<file path="src/rtl/cv32e_obi_mem_arbiter.sv">
// cv32e_obi_mem_arbiter
// Shares one OBI-style memory port between the instruction requester (ID 0)
// and the data requester (ID 1). Request selection is combinational. An
// unanswered request locks the selection until it is granted. Granted IDs are
// queued in order so each response is returned to the requester that issued it.
// Optional feature macro: ARB_ROUND_ROBIN_EN. When it is defined, contention is
// resolved round-robin. When it is undefined, data has fixed priority over
// instruction.
module cv32e_obi_mem_arbiter #(
  parameter int ADDR_W    = 32,
  parameter int MAX_OUTST = 2
) (
  input  logic              clk_i,
  input  logic              rst_ni,
  input  logic              instr_req_i,
  input  logic [ADDR_W-1:0] instr_addr_i,
  output logic              instr_gnt_o,
  output logic              instr_rvalid_o,
  output logic [31:0]       instr_rdata_o,
  input  logic              data_req_i,
  input  logic [ADDR_W-1:0] data_addr_i,
  input  logic              data_we_i,
  input  logic [3:0]        data_be_i,
  input  logic [31:0]       data_wdata_i,
  output logic              data_gnt_o,
  output logic              data_rvalid_o,
  output logic [31:0]       data_rdata_o,
  output logic              mem_req_o,
  output logic [ADDR_W-1:0] mem_addr_o,
  output logic              mem_we_o,
  output logic [3:0]        mem_be_o,
  output logic [31:0]       mem_wdata_o,
  input  logic              mem_gnt_i,
  input  logic              mem_rvalid_i,
  input  logic [31:0]       mem_rdata_i
);

  localparam int CNT_W = $clog2(MAX_OUTST + 1);
  localparam int PTR_W = (MAX_OUTST > 1) ? $clog2(MAX_OUTST) : 1;
  localparam logic [CNT_W-1:0] CNT_MAX  = CNT_W'(MAX_OUTST);
  localparam logic [PTR_W-1:0] PTR_LAST = PTR_W'(MAX_OUTST - 1);

  typedef enum logic [0:0] {
    IDLE = 1'b0,
    HOLD = 1'b1
  } state_e;

  state_e               state_r;
  state_e               state_nxt_s;
  logic                 hold_id_r;
  logic                 hold_id_nxt_s;
  logic [MAX_OUTST-1:0] id_fifo_r;
  logic [PTR_W-1:0]     wr_ptr_r;
  logic [PTR_W-1:0]     rd_ptr_r;
  logic [CNT_W-1:0]     count_r;

  logic                 prio_s;
  logic                 sel_id_s;
  logic                 sel_req_s;
  logic                 room_s;
  logic                 push_s;
  logic                 pop_s;
  logic                 head_id_s;

  // Advance a FIFO pointer, wrapping modulo MAX_OUTST (which need not be a power of two).
  function automatic logic [PTR_W-1:0] ptr_inc(input logic [PTR_W-1:0] ptr);
    if (ptr == PTR_LAST) begin
      ptr_inc = {PTR_W{1'b0}};
    end else begin
      ptr_inc = ptr + PTR_W'(1);
    end
  endfunction

`ifdef ARB_ROUND_ROBIN_EN
  logic prio_r;

  // Priority pointer: after each handshake of the pointed ID, hand priority to the other side.
  always_ff @(posedge clk_i or negedge rst_ni) begin
    if (!rst_ni) begin
      prio_r <= 1'b1;
    end else if (push_s && (sel_id_s == prio_r)) begin
      prio_r <= ~prio_r;
    end
  end

  assign prio_s = prio_r;
`else
  assign prio_s = 1'b1;
`endif

  // Requester selection: follow the lock in HOLD; otherwise arbitrate or take the lone requester.
  always_comb begin
    sel_id_s = 1'b1;
    case (state_r)
      HOLD: begin
        sel_id_s = hold_id_r;
      end
      IDLE: begin
        if (instr_req_i && data_req_i) begin
          sel_id_s = prio_s;
        end else if (instr_req_i) begin
          sel_id_s = 1'b0;
        end else begin
          sel_id_s = 1'b1;
        end
      end
      default: begin
        sel_id_s = 1'b1;
      end
    endcase
  end

  // A response retires only when an ID is actually outstanding. Stray rvalids are ignored.
  assign pop_s     = rst_ni && mem_rvalid_i && (count_r != {CNT_W{1'b0}});
  assign room_s    = (count_r < CNT_MAX) || pop_s;
  assign sel_req_s = sel_id_s ? data_req_i : instr_req_i;
  assign mem_req_o = rst_ni && sel_req_s && room_s;
  assign push_s    = mem_req_o && mem_gnt_i;

  // Forward the selected requester's address and attributes. Fetches are full-word reads.
  assign mem_addr_o  = sel_id_s ? data_addr_i  : instr_addr_i;
  assign mem_we_o    = sel_id_s ? data_we_i    : 1'b0;
  assign mem_be_o    = sel_id_s ? data_be_i    : 4'hF;
  assign mem_wdata_o = sel_id_s ? data_wdata_i : 32'h0000_0000;

  assign instr_gnt_o = push_s && (sel_id_s == 1'b0);
  assign data_gnt_o  = push_s && (sel_id_s == 1'b1);

  // Route each response to the ID at the head of the in-order queue.
  assign head_id_s      = id_fifo_r[rd_ptr_r];
  assign instr_rvalid_o = pop_s && (head_id_s == 1'b0);
  assign data_rvalid_o  = pop_s && (head_id_s == 1'b1);
  assign instr_rdata_o  = mem_rdata_i;
  assign data_rdata_o   = mem_rdata_i;

  // Lock control: a request left ungranted freezes the selection until it is granted.
  always_comb begin
    state_nxt_s   = state_r;
    hold_id_nxt_s = hold_id_r;
    case (state_r)
      IDLE: begin
        if (mem_req_o && !mem_gnt_i) begin
          state_nxt_s   = HOLD;
          hold_id_nxt_s = sel_id_s;
        end else begin
          state_nxt_s   = IDLE;
        end
      end
      HOLD: begin
        // Also release the lock if the locked requester withdraws, so the port never stalls.
        if (mem_gnt_i || !mem_req_o) begin
          state_nxt_s = IDLE;
        end else begin
          state_nxt_s = HOLD;
        end
      end
      default: begin
        state_nxt_s   = IDLE;
        hold_id_nxt_s = 1'b0;
      end
    endcase
  end

  // State and locked-ID registers.
  always_ff @(posedge clk_i or negedge rst_ni) begin
    if (!rst_ni) begin
      state_r   <= IDLE;
      hold_id_r <= 1'b0;
    end else begin
      state_r   <= state_nxt_s;
      hold_id_r <= hold_id_nxt_s;
    end
  end

  // Outstanding-ID queue: push granted IDs, pop on each response, and keep the count in step.
  always_ff @(posedge clk_i or negedge rst_ni) begin
    if (!rst_ni) begin
      id_fifo_r <= {MAX_OUTST{1'b0}};
      wr_ptr_r  <= {PTR_W{1'b0}};
      rd_ptr_r  <= {PTR_W{1'b0}};
      count_r   <= {CNT_W{1'b0}};
    end else begin
      if (push_s) begin
        id_fifo_r[wr_ptr_r] <= sel_id_s;
        wr_ptr_r            <= ptr_inc(wr_ptr_r);
      end
      if (pop_s) begin
        rd_ptr_r <= ptr_inc(rd_ptr_r);
      end
      case ({push_s, pop_s})
        2'b10:   count_r <= count_r + CNT_W'(1);
        2'b01:   count_r <= count_r - CNT_W'(1);
        default: count_r <= count_r;
      endcase
    end
  end

endmodule

</file>
<file path="config.mk">
export PLATFORM = ihp-sg13g2
export DESIGN_NAME = cv32e_obi_mem_arbiter
export DESIGN_NICKNAME = d
export VERILOG_FILES = /design/src/rtl/cv32e_obi_mem_arbiter.sv
export SDC_FILE = /design/constraint.sdc
export NUM_CORES = 1
export LEC_CHECK = 0
export BUFFER_PORTS_ARGS = -buffer_cell sg13g2_buf_4
export CAP_MARGIN = 20
export CORE_ASPECT_RATIO = 0.8
export CORE_MARGIN = 25
export CORE_UTILIZATION = 31
export CTS_CLUSTER_DIAMETER = 200
export DETAILED_ROUTE_END_ITERATION = 7
export GPL_ROUTABILITY_DRIVEN = 0
export GPL_TIMING_DRIVEN = 1
export HOLD_SLACK_MARGIN = 0.15
export PLACE_DENSITY = 0.94
export SYNTH_ARGS = -nofsm -noshare
export SYNTH_HDL_FRONTEND = slang
export SYNTH_SLANG_ARGS = --single-unit
</file>
<file path="constraint.sdc">
create_clock -name clk_i -period 1.5 [get_ports clk_i]
set_input_delay 0.15 -clock clk_i [delete_from_list [all_inputs] [get_ports clk_i]]
set_output_delay 0.15 -clock clk_i [all_outputs]
set_load 0.01 [all_outputs]
</file>
## Word-level counts from Yosys, hierarchy flattened

Cells that the tools add are included.

- Output and inout port bits: 138
- Input port bits: 139
- Bits in registers: 8

- Reduce and logical (&&, ||, !) cells: 19
- Muxes and demuxes: 19
- Magnitude comparators: 4
- $add $sub $neg: 4
- Bitwise operators: 3
- Equality and inequality tests: 2

Operators with widths:

| cell | count |
|---|---|
| 32-bit two-way mux | 2 |
| 1-bit logical AND | 12 |
| 1-bit two-way mux | 11 |
| 1-bit by 2-bit < comparator with 1-bit output (second input constant) | 2 |
| 4-bit two-way mux | 1 |
| 1-bit case mux with 2 select lines | 2 |
| 2-bit case mux with 2 select lines | 1 |
| 2-bit nonzero test | 2 |
| 1-bit NOT | 3 |
| 1-bit adder (second input constant) | 2 |
| 2-bit by 1-bit adder with 2-bit output (second input constant) | 1 |
| 2-bit bitwise mux | 1 |
| 2-bit by 1-bit equality test with 1-bit output (second input constant) | 1 |
| 2-bit equality test (second input constant) | 1 |
| 1-bit zero test | 2 |
| 1-bit logical OR | 2 |
| 2-bit < comparator (second input constant) | 1 |
| 2-bit AND reduction | 1 |
| 2-bit by 1-bit subtractor with 2-bit output (second input constant) | 1 |
| 1-bit demux with 1-bit select | 1 |
| 1-bit greater-or-equal comparator (second input constant) | 1 |

## Logic depth before layout (Yosys ltp)

Gate-level depths: netlist (run 1).

- Depth in word-level cells: 10
- Mapped depth: 6

## Least setup slack after synthesis (run 1)

OpenSTA, ideal clock, no wires.

- Path type: register to output
- Start point: reg state_r
- End point: out mem_addr_o[10]
- Stages on the path, launching flop included: 6
- Path slack: 618 ps
- Arrival: 732 ps
- Required time: 1350 ps
- Cell sequence: dfrbpq_1 > nor2_1 > a22oi_1 > buf_4 > buf_8 > mux2_1

- Word-level cells in the longest chain between the ends: 3

Ends and longest elaborated chain:

| item | RTL line | RTL |
|---|---|---|
| start: declaration | 48 | `state_e state_r;` |
| start signal: assignment | 170 | `state_r <= state_nxt_s;` |
| 1-bit NOT | - |  |
| 1-bit case mux with 2 select lines (*) | 94 | `case (state_r)` |
| 32-bit two-way mux (*) | 121 | `assign mem_addr_o = sel_id_s ? data_addr_i : instr_addr_i;` |
| end: declaration | 29 | `output logic [ADDR_W-1:0] mem_addr_o,` |

Every way passes the cells marked *; elsewhere a longest branch is shown, timed or not.

## Worst setup path after layout (run 1)

- Start point: reg state_r
- End point: out mem_wdata_o[29]

- Word-level cells in the longest chain between the ends: 3

Ends and longest elaborated chain:

| item | RTL line | RTL |
|---|---|---|
| 1-bit NOT | - |  |
| 1-bit case mux with 2 select lines (*) | 94 |  |
| 32-bit two-way mux (*) | 124 | `assign mem_wdata_o = sel_id_s ? data_wdata_i : 32'h0000_0000;` |
| end: declaration | 32 | `output logic [31:0] mem_wdata_o,` |

Marks and branches as above.

==> results of run 1 <==
[how the worst max path moves through the flow]
| stage | start | endpoint | slack [ps] | cells after the start |
|---|---|---|---|---|
| finish | state_r | mem_wdata_o[29] | 110 | 7 |
| global route | state_r | mem_wdata_o[29] | 8 | 7 |
| CTS | state_r | mem_wdata_o[29] | 120 | 7 |
| detailed placement | state_r | mem_wdata_o[29] | 290 | 7 |
| global placement | state_r | mem_wdata_o[29] | 360 | 7 |
| floorplan | state_r | mem_addr_o[10] | 620 | 5 |
[critical path, cell delays in order (launching register included)]
cell and delay (ps):
dfrbpq_1 230, nor2_1 60, a22oi_1 100, buf_2 140, buf_1 140, buf_1 170
and2_1 140, buf_4 100
[cells in the final DEF (no fill, tap or decap), drive strengths merged, types with 2 or more instances in the layout]
cell    Yosys  layout
xnor2       2       2
buf        72     198
nor3        3       3
inv         6       6
a22oi       2       2
dfrbpq      8       8
o21ai       2       2
xor2        2       2
nor2b       3       3
nand4       3       3
nand2b      7       7
and2       34      34
nor2        6       6
mux2       36      36
[timing repair]
| item | 4_1_cts | 5_1_grt |
|---|---|---|
| setup buffers | 0 | 0 |
| hold endpoints to repair | 1 | 0 |
| hold buffers | 1 | 0 |
[per-layer routing]
metal	track usage, %	up-vias	share of wire [%]
Metal4	0.125	0	0.75
Metal2	22.1	810	58
Metal1	-	816	-
Metal5	0	-	0
Metal3	13.2	8	42
[registers in the layout, indices dropped and copies added (netlist names)]
signal,count
state_r,1
rd_ptr_r,1
id_fifo_r,2
wr_ptr_r,1
hold_id_r,1
count_r,2
[logic make-up after synthesis]
kind of cell           after synthesis  share of synthesized area, %
buffers and inverters               78                          26.5
AND/OR/NAND/NOR                     60                          24.0
multiplexers                        36                          28.1
flip-flops                           8                          16.8
AO/OA/AOI/OAI                        5                          2.10
XOR/XNOR                             4                          2.49
[final cells by class]
class,count,area (sq um),share of cell area (%)
timing repair buffer,196,2740,60.5
clock buffer,3,43.5,0.960
sequential,8,392,8.64
multi-input combinational,105,1320,29.2
inverter,6,32.7,0.720
[report_power, final]
group | switching [mW] | internal, mW
Sequential | 0.0392 | 0.395
Clock | 0.0462 | 0.0730
Combinational | 0.281 | 0.499
Total | 0.366 | 0.968
==> out/qor.txt, run 1 <==
Status: complete, no violations
Die footprint: 18800 sq um
Register area share after synthesis: 16.8%
Final Hold Vio Count: 0
CORE AREA: 7290 sq um
Vias post-DR: 1634
Row cnt: 20
Root Buffer: buf_4
Worst setup margin: 111 ps
CTS tree: done
IO Port Bufs: 180
Starting Density: 32.0%
# fillers: 383
RSZ-0062 raised after global routing: false
Reg clk slew, reported paths: 30 ps
Fin nets: 459
Antenna-violating nets left: 0
Post-CTS sizing: 0
Fin util: 62.2%
Lkg Pwr: 227 nW
FF-to-FF End: id_fifo_r[0]
Hold Path Class: input port to register
Worst hold start: data_req_i
Number of H-tree levels: 1
Die Width: 147 microns
Top cells by count, synth: 64 x buf_1, 35 x mux2_1, 34 x and2_1, 8 x dfrbpq_1
Yosys top cell area share: 27.2%
Synth Warn #: 1
Prevailing post-synth register cell: dfrbpq_1
Worst endpoint required time: 1350 ps
DP HPWL: 11.9 mm
CP Launch Type: register
Post-Syn Instances: 191
Hold path depth: 3
Rel. slew slack: 93.0%
First DRT Iteration DRCs: 105
First-pass iteration count of the detailed router: 4
Reg2reg setup slack: 510 ps
Worst Hold End: hold_id_r
Gr usage total: 8.58%
Peak supply drop: 1.84 mV
Final instance area: 4530 sq um
Final period utilization: 92.6%
Placed cell areas: 4470 sq um
# Taps: 0
Critical path class: register to output port
Initial antenna violation count: 0
Final setup TNS: 0 ps
Final min period: 1390 ps
Share of post-route cells with drive strength above 1: 60.1%
Critical Path Fanout Max: 8
Non-filler cells, final: 318
Overall power: 1.33 mW
CP arrival: 1240 ps
Register-to-Register Path Depth: 5
WL Metal3: 5.21 mm
Net Count, Synth: 330
Top post-synthesis cells by area: mux2_1 27%, buf_1 20%, dfrbpq_1 17%
FF+latch count, synth: 8
Residual DRC: 0
Die span in y: 128 microns
Mapped cell area: 2330 sq um
Bufs on Longest Clock Path: 2
Area leader, netlist: mux2_1
First-pass GRT wire length: 16.4 mm
Worst-Skew Late Latency: 160 ps
Avg Cell Area, Syn: 12.2 sq um
Routed vias/inst: 5.14
Most frequent cell after synthesis: buf_1
Gr ovfl total: 0
Synth cell types: 24
WL Metal2: 7.22 mm
Vias in the first global route: 1691
Ports: 277
WL per Instance: 39.4 microns
Crit path capture type: output port
Worst Skew: 0.960 ps
Clk sinks: 8
Max-slew violations: 0
Max-fanout violation count: 0
Max Cap Viol: 0
RR Startpoint: state_r
DP Cell Count: 314
Final WL: 12.5 mm
Worst slew pin tran: 176 ps
Metal4 Wirelength: 94 microns
CTS Buf Count: 3
Worst slack, placed: 293 ps
Largest net degree at the start of global routing: 9
Endpoints failing setup: 0
Synth-to-Final Area Change: 94.3%
Pwr/cell area: 294 nW/um^2
Hold WS: 169 ps
Max frequency: 720 MHz
N_diodes: 0
Power figures use the tool's default switching activity.
==> run 2, diff against run 1 <==
ABC_AREA = 1   (was unset)
CAP_MARGIN = 15   (was 20)
PLACE_DENSITY = 0.95   (was 0.94)
==> out/qor.txt, run 2 <==
Starting Density: 31.9% (was 32.0%)
WL Metal3: 5.41 mm (was 5.21 mm)
Die footprint: 18600 sq um (was 18800 sq um)
WL Metal2: 5.65 mm (was 7.22 mm)
Slowest cell delay on critical path: 220 ps (was 230 ps)
WL per Instance: 34.4 microns (was 39.4 microns)
Setup bufs post-CTS: 0 (unchanged)
Most frequent cell after synthesis: buf_1 (unchanged)
Initial antenna violation count: 0 (unchanged)
Mapped cell area: 2300 sq um (was 2330 sq um)
Routed vias/inst: 4.84 (was 5.14)
Worst slew pin tran: 227 ps (was 176 ps)
Yosys top cell area share: 25.2% (was 27.2%)
Gr usage total: 7.84% (was 8.58%)
Die Width: 146 microns (was 147 microns)
Net Sw Frac: 28.8% (was 27.4%)
Final min period: 1290 ps (was 1390 ps)
FF-to-FF End: count_r[1] (was id_fifo_r[0])
Rel. slew slack: 90.9% (was 93.0%)
Most frequent cells in the layout: 183 x buf_4, 35 x nor2b_1, 32 x mux2_1, 14 x buf_1, 12 x nand2_1 (was 183 x buf_4, 35 x mux2_1, 34 x and2_1, 12 x buf_1, 8 x dfrbpq_1)
Die span in y: 127 microns (was 128 microns)
Reg2reg setup slack: 500 ps (was 510 ps)
Sw power: 0.400 mW (was 0.366 mW)
Fin nets: 467 (was 459)
First DRT Iteration DRCs: 88 (was 105)
Final WL: 11.2 mm (was 12.5 mm)
Power share of the sequential group: 33.2% (was 32.6%)
RSZ-0062 raised after global routing: false (unchanged)
Max-fanout violation count: 0 (unchanged)
Worst Hold End: rd_ptr_r (was hold_id_r)
Vias post-DR: 1577 (was 1634)
CP arrival: 1140 ps (was 1240 ps)
Endpoints failing setup: 0 (unchanged)
Reg clk slew, reported paths: 30 ps (about the same)
DP Cell Count: 322 (was 314)
Vias in the first global route: 1745 (was 1691)
Top cells by count, synth: 64 x buf_1, 35 x nor2b_1, 32 x mux2_1, 13 x nand2_1, 8 x dfrbpq_1 (was 64 x buf_1, 35 x mux2_1, 34 x and2_1, 8 x dfrbpq_1)
Final instance area: 4530 sq um (about the same)
Crit path capture type: output port (unchanged)
Combinational power share: 58.4% (was 58.5%)
Root Buffer: buf_4 (unchanged)
Critical Path Fanout Max: 8 (unchanged)
Slowest cell on crit path: dfrbpq_1 (unchanged)
Worst Skew: 0.827 ps (was 0.960 ps)
Lkg Pwr: 223 nW (was 227 nW)
Worst-Skew Late Latency: 160 ps (about the same)
Post-Syn Instances: 199 (was 191)
IO Port Bufs: 180 (unchanged)
Synth Warn #: 1 (unchanged)
Clock Power Share: 8.4% (was 9.0%)
Final period utilization: 86.0% (was 92.6%)
Max Cap Viol: 0 (unchanged)
Fin util: 62.7% (was 62.2%)
Peak supply drop: 4.04 mV (was 1.84 mV)
# Taps: 0 (unchanged)
Prevailing post-synth register cell: dfrbpq_1 (unchanged)
Pwr/cell area: 307 nW/um^2 (was 294 nW/um^2)
FF+latch count, synth: 8 (unchanged)
Row cnt: 20 (unchanged)
Largest net degree at the start of global routing: 9 (unchanged)
Area leader, netlist: mux2_1 (unchanged)
CP cell instances: inv_4 -> o21ai_1 -> nand2_2 -> buf_1 -> buf_1 -> nand2b_1 -> buf_4 (was nor2_1 -> a22oi_1 -> buf_2 -> buf_1 -> buf_1 -> and2_1 -> buf_4)
Status: complete, no violations (unchanged)
First-pass iteration count of the detailed router: 4 (unchanged)
Buf/Inv on CP: 4 (unchanged)
Top post-synthesis cells by area: mux2_1 25%, buf_1 20%, dfrbpq_1 17% (was mux2_1 27%, buf_1 20%, dfrbpq_1 17%)
Register-to-Register Path Depth: 9 (was 5)
Bufs on Longest Clock Path: 2 (unchanged)
Max frequency: 775 MHz (was 720 MHz)
Metal4 Wirelength: 147 microns (was 94 microns)
Residual DRC: 0 (unchanged)
Hold Path Class: input port to register (unchanged)
Synth cell types: 21 (was 24)
Max-slew violations: 0 (unchanged)
Register area share after synthesis: 17.0% (was 16.8%)
Placed cell areas: 4470 sq um (about the same)
CTS Buf Count: 3 (unchanged)
Clk sinks: 8 (unchanged)
CORE AREA: 7220 sq um (was 7290 sq um)
Top delay family on crit path: buffers and inverters (unchanged)
CP Launch Type: register (unchanged)
First-pass GRT wire length: 15.2 mm (was 16.4 mm)
Registers with the most flip-flops: count_r x2, id_fifo_r x2 (unchanged)
Net Count, Synth: 338 (was 330)
Final setup TNS: 0 ps (unchanged)
Share of post-route cells with drive strength above 1: 58.3% (was 60.1%)
Final Hold Vio Count: 0 (unchanged)
Gr ovfl total: 0 (unchanged)
Number of H-tree levels: 1 (unchanged)
Top cell by count, worst path: buf_1 (unchanged)
CTS tree: done (unchanged)
RR Startpoint: state_r (unchanged)
Critical path class: register to output port (unchanged)
DP HPWL: 10.7 mm (was 11.9 mm)
N_diodes: 0 (unchanged)
Ports: 277 (unchanged)
Worst endpoint required time: 1350 ps (about the same)
Antenna-violating nets left: 0 (unchanged)
Non-filler cells, final: 326 (was 318)
Synth-to-Final Area Change: 96.5% (was 94.3%)
Avg Cell Area, Syn: 11.6 sq um (was 12.2 sq um)
P_int: 0.991 mW (was 0.968 mW)
Hold WS: 268 ps (was 169 ps)
Hold path depth: 3 (unchanged)
Worst hold start: mem_rvalid_i (was data_req_i)
Leading cell type in the layout, fill and taps excluded: buf_4 (unchanged)
-- run 2: cell types whose count changed after synthesis, moves of 3 or more --
cell and change:
o21ai_1 +4, nand3_1 +3, nand2b_1 +3, nor2b_1 +32, and2_1 -34, nand2_1 +12, mux2_1 -3, nor3_1 -3
-- run 2: how the worst max path moves through the flow --
| stage | to | slack, ps | startpoint | depth (start not counted) |
|---|---|---|---|---|
| finish | mem_be_o[3] | 210 | state_r | 7 |
| global route | mem_be_o[3] | 70 | state_r | 7 |
| CTS | mem_be_o[3] | 110 | state_r | 7 |
| detailed placement | mem_be_o[3] | 270 | instr_req_i | 8 |
| global placement | mem_addr_o[18] | 310 | instr_req_i | 7 |
| floorplan | mem_addr_o[25] | 590 | state_r | 5 |
-- run 2: cells by family (layout without fill, tap and decap cells) --
| family | after synthesis | count (layout) | share of synthesized area [%] |
|---|---|---|---|
| flops | 8 | 8 | 17.0 |
| xor+xnor | 3 | 3 | 1.89 |
| mux | 32 | 32 | 25.2 |
| simple gates | 68 | 68 | 26.0 |
| compound gates | 9 | 9 | 3.54 |
| buf+inv | 79 | 206 | 26.4 |
-- run 2: power groups by stage --
stage / registers, mW / logic (mW) / clock network, mW
5_1_grt: 0.473 / 0.880 / 0.133
3_5_place_dp: 0.465 / 0.815 / 0
3_3_place_gp: 0.464 / 0.793 / 0
6_report: 0.462 / 0.812 / 0.117
4_1_cts: 0.463 / 0.821 / 0.120
2_1_floorplan: 0.455 / 0.421 / 0
-- run 2: area by class of cell --
| cell class | instances | area [sq um] |
|---|---|---|
| timing repair buffer | 195 | 2730 |
| fill | 373 | 2690 |
| multi-input combinational | 112 | 1310 |
| sequential | 8 | 392 |
| inverter | 8 | 54.4 |
| clock buffer | 3 | 43.5 |
-- run 2: through the flow --
stage	total power, mW	setup WS, ps
6_report	1.39	210
5_1_grt	1.49	73.5
4_1_cts	1.40	112
3_5_place_dp	1.28	265
3_3_place_gp	1.26	308
2_1_floorplan	0.876	589
-- run 2: per-layer routing --
metal,vias up,GRT usage (%),part of all wire (%)
Metal2,716,18.0,50
Metal5,-,0,0
Metal3,27,13.6,48
Metal1,834,-,-
Metal4,0,0.277,1.3
-- run 2: worst reg2reg max path: stages (launching register included) --
cell	delay [ps]
dfrbpq_1	220
inv_4	50
nor2_2	50
o21ai_1	80
nand2_2	50
nand3_1	200
nand2b_2	90
nand2_1	60
nand2_1	40
nand2_1	40
-- run 2: repair_timing --
item	4_1_cts	5_1_grt
endpoints found under the hold margin	1	0
hold buffers	1	0
setup endpoints to repair	0	3
resized for setup	0	1
==> run 3, diff against run 2 <==
CORE_UTILIZATION = 32   (was 31)
CTS_BUF_LIST = sg13g2_buf_2   (was unset)
==> out/qor.txt, run 3 (synthesized netlist as in run 2, its figures left out) <==
Synth-to-Final Area Change: 96.4% (was 96.5%)
Ports: 277 (unchanged)
CORE AREA: 6760 sq um (was 7220 sq um)
Final instance area: 4530 sq um (about the same)
Registers with the most flip-flops: count_r x2, id_fifo_r x2 (unchanged)
Die span in y: 126 microns (was 127 microns)
Max Cap Viol: 0 (unchanged)
Number of H-tree levels: 1 (unchanged)
Gr usage total: 8.31% (was 7.84%)
Bufs on Longest Clock Path: 2 (unchanged)
WL Metal3: 6.34 mm (was 5.41 mm)
Gr ovfl total: 0 (unchanged)
Share of post-route cells with drive strength above 1: 59.5% (was 58.3%)
Final setup TNS: 0 ps (unchanged)
WL per Instance: 35.7 microns (was 34.4 microns)
First-pass iteration count of the detailed router: 4 (unchanged)
CP arrival: 1270 ps (was 1140 ps)
Hold Path Class: input port to register (unchanged)
Leading cell type in the layout, fill and taps excluded: buf_4 (unchanged)
Peak supply drop: 3.78 mV (was 4.04 mV)
Worst Skew: 2.24 ps (was 0.827 ps)
IO Port Bufs: 180 (unchanged)
Vias post-DR: 1585 (was 1577)
WL Metal2: 5.22 mm (was 5.65 mm)
Lkg Pwr: 194 nW (was 223 nW)
Critical Path Fanout Max: 8 (unchanged)
Antenna-violating nets left: 0 (unchanged)
Routed vias/inst: 4.86 (was 4.84)
Setup bufs post-CTS: 0 (unchanged)
Clk sinks: 8 (unchanged)
Pwr/cell area: 304 nW/um^2 (was 307 nW/um^2)
Initial antenna violation count: 0 (unchanged)
Worst-Skew Late Latency: 150 ps (was 160 ps)
DP HPWL: 11.1 mm (was 10.7 mm)
Residual DRC: 0 (unchanged)
Final period utilization: 94.6% (was 86.0%)
Fin nets: 467 (unchanged)
CP Launch Type: register (unchanged)
Critical path class: register to output port (unchanged)
Placed cell areas: 4480 sq um (was 4470 sq um)
# fillers: 337 (was 373)
Die Width: 145 microns (was 146 microns)
Largest net degree at the start of global routing: 9 (unchanged)
Max frequency: 705 MHz (was 775 MHz)
Status: complete, no violations (unchanged)
Fin util: 67.0% (was 62.7%)
Root Buffer: buf_2 (was buf_4)
Vias in the first global route: 1731 (was 1745)
Most frequent cells in the layout: 181 x buf_4, 35 x nor2b_1, 32 x mux2_1, 12 x nand2_1, 10 x buf_1 (was 183 x buf_4, 35 x nor2b_1, 32 x mux2_1, 14 x buf_1, 12 x nand2_1)
CTS Buf Count: 3 (unchanged)
Final Hold Vio Count: 0 (unchanged)
First-pass GRT wire length: 15.9 mm (was 15.2 mm)
N_diodes: 0 (unchanged)
Endpoints failing setup: 0 (unchanged)
# Taps: 0 (unchanged)
Worst endpoint required time: 1350 ps (about the same)
Die footprint: 18200 sq um (was 18600 sq um)
Rel. slew slack: 90.1% (was 90.9%)
Max-slew violations: 0 (unchanged)
Starting Density: 34.1% (was 31.9%)
Crit path capture type: output port (unchanged)
Metal4 Wirelength: 78 microns (was 147 microns)
CTS tree: done (unchanged)
Final WL: 11.6 mm (was 11.2 mm)
Hold WS: 264 ps (was 268 ps)
First DRT Iteration DRCs: 54 (was 88)
Final min period: 1420 ps (was 1290 ps)
Worst slew pin tran: 248 ps (was 227 ps)
Row cnt: 19 (was 20)
Reg clk slew, reported paths: 50 ps (was 30 ps)
Max-fanout violation count: 0 (unchanged)
## run 3: cell types whose count changed in the layout (fill, tap and decap cells not counted)
cell / previous run / this run
buf_1: 14 / 10
buf_4: 183 / 181
buf_2: 0 / 6
## run 3: power by group
part | switching, mW | internal [mW]
registers | 0.0530 | 0.414
clock network | 0.0456 | 0.0395
logic | 0.315 | 0.507
## run 3: path summary, 6_finish.rpt
path	start	end	slack (ps)	depth (start not counted)
hold reg to reg	rd_ptr_r	rd_ptr_r	310	1
hold / removal	rst_ni	rd_ptr_r	260	3
max in group asynchronous	rst_ni	wr_ptr_r	1040	2
setup reg to reg	state_r	count_r[0]	470	9
setup / recovery	state_r	mem_be_o[0]	80	7
min in group asynchronous	rst_ni	count_r[1]	440	2
## run 3: what timing repair did
item | CTS | global route
endpoints found under the setup margin | 0 | 8
hold buffers | 1 | 0
gates resized for setup | 0 | 1
hold endpoints to repair | 1 | 0
## run 3: through the flow
| stage | setup slack (ps) | instances | total power, mW |
|---|---|---|---|
| after floorplan | 589 | 199 | 0.876 |
| after global placement | 290 | 322 | 1.26 |
| after detailed placement | 197 | 322 | 1.29 |
| after CTS | 37.4 | 326 | 1.38 |
| after global routing | -25.3 | 326 | 1.46 |
| final | 80.8 | 326 | 1.37 |
## run 3: area by class of cell
type | count | area [sq um] | share of cell area (%)
Timing Repair Buffer | 195 | 2740 | 60.6
Multi-Input combinational cell | 112 | 1310 | 28.9
Sequential cell | 8 | 392 | 8.66
Inverter | 8 | 54.4 | 1.20
Clock buffer | 3 | 27.2 | 0.601
## run 3: per-layer routing
layer,global-route usage (%),vias up,share of wire (%)
Metal5,0,-,0
Metal4,0.126,0,0.67
Metal3,16.0,24,54
Metal2,17.1,731,45
Metal1,-,830,-
## run 3: critical path, cell delays in order, from the launching register on
cell and delay, ps:
dfrbpq_1 230, nand2_1 110, nand2_2 100, buf_4 140, buf_1 190, buf_1 160
nand2b_1 90, buf_4 90
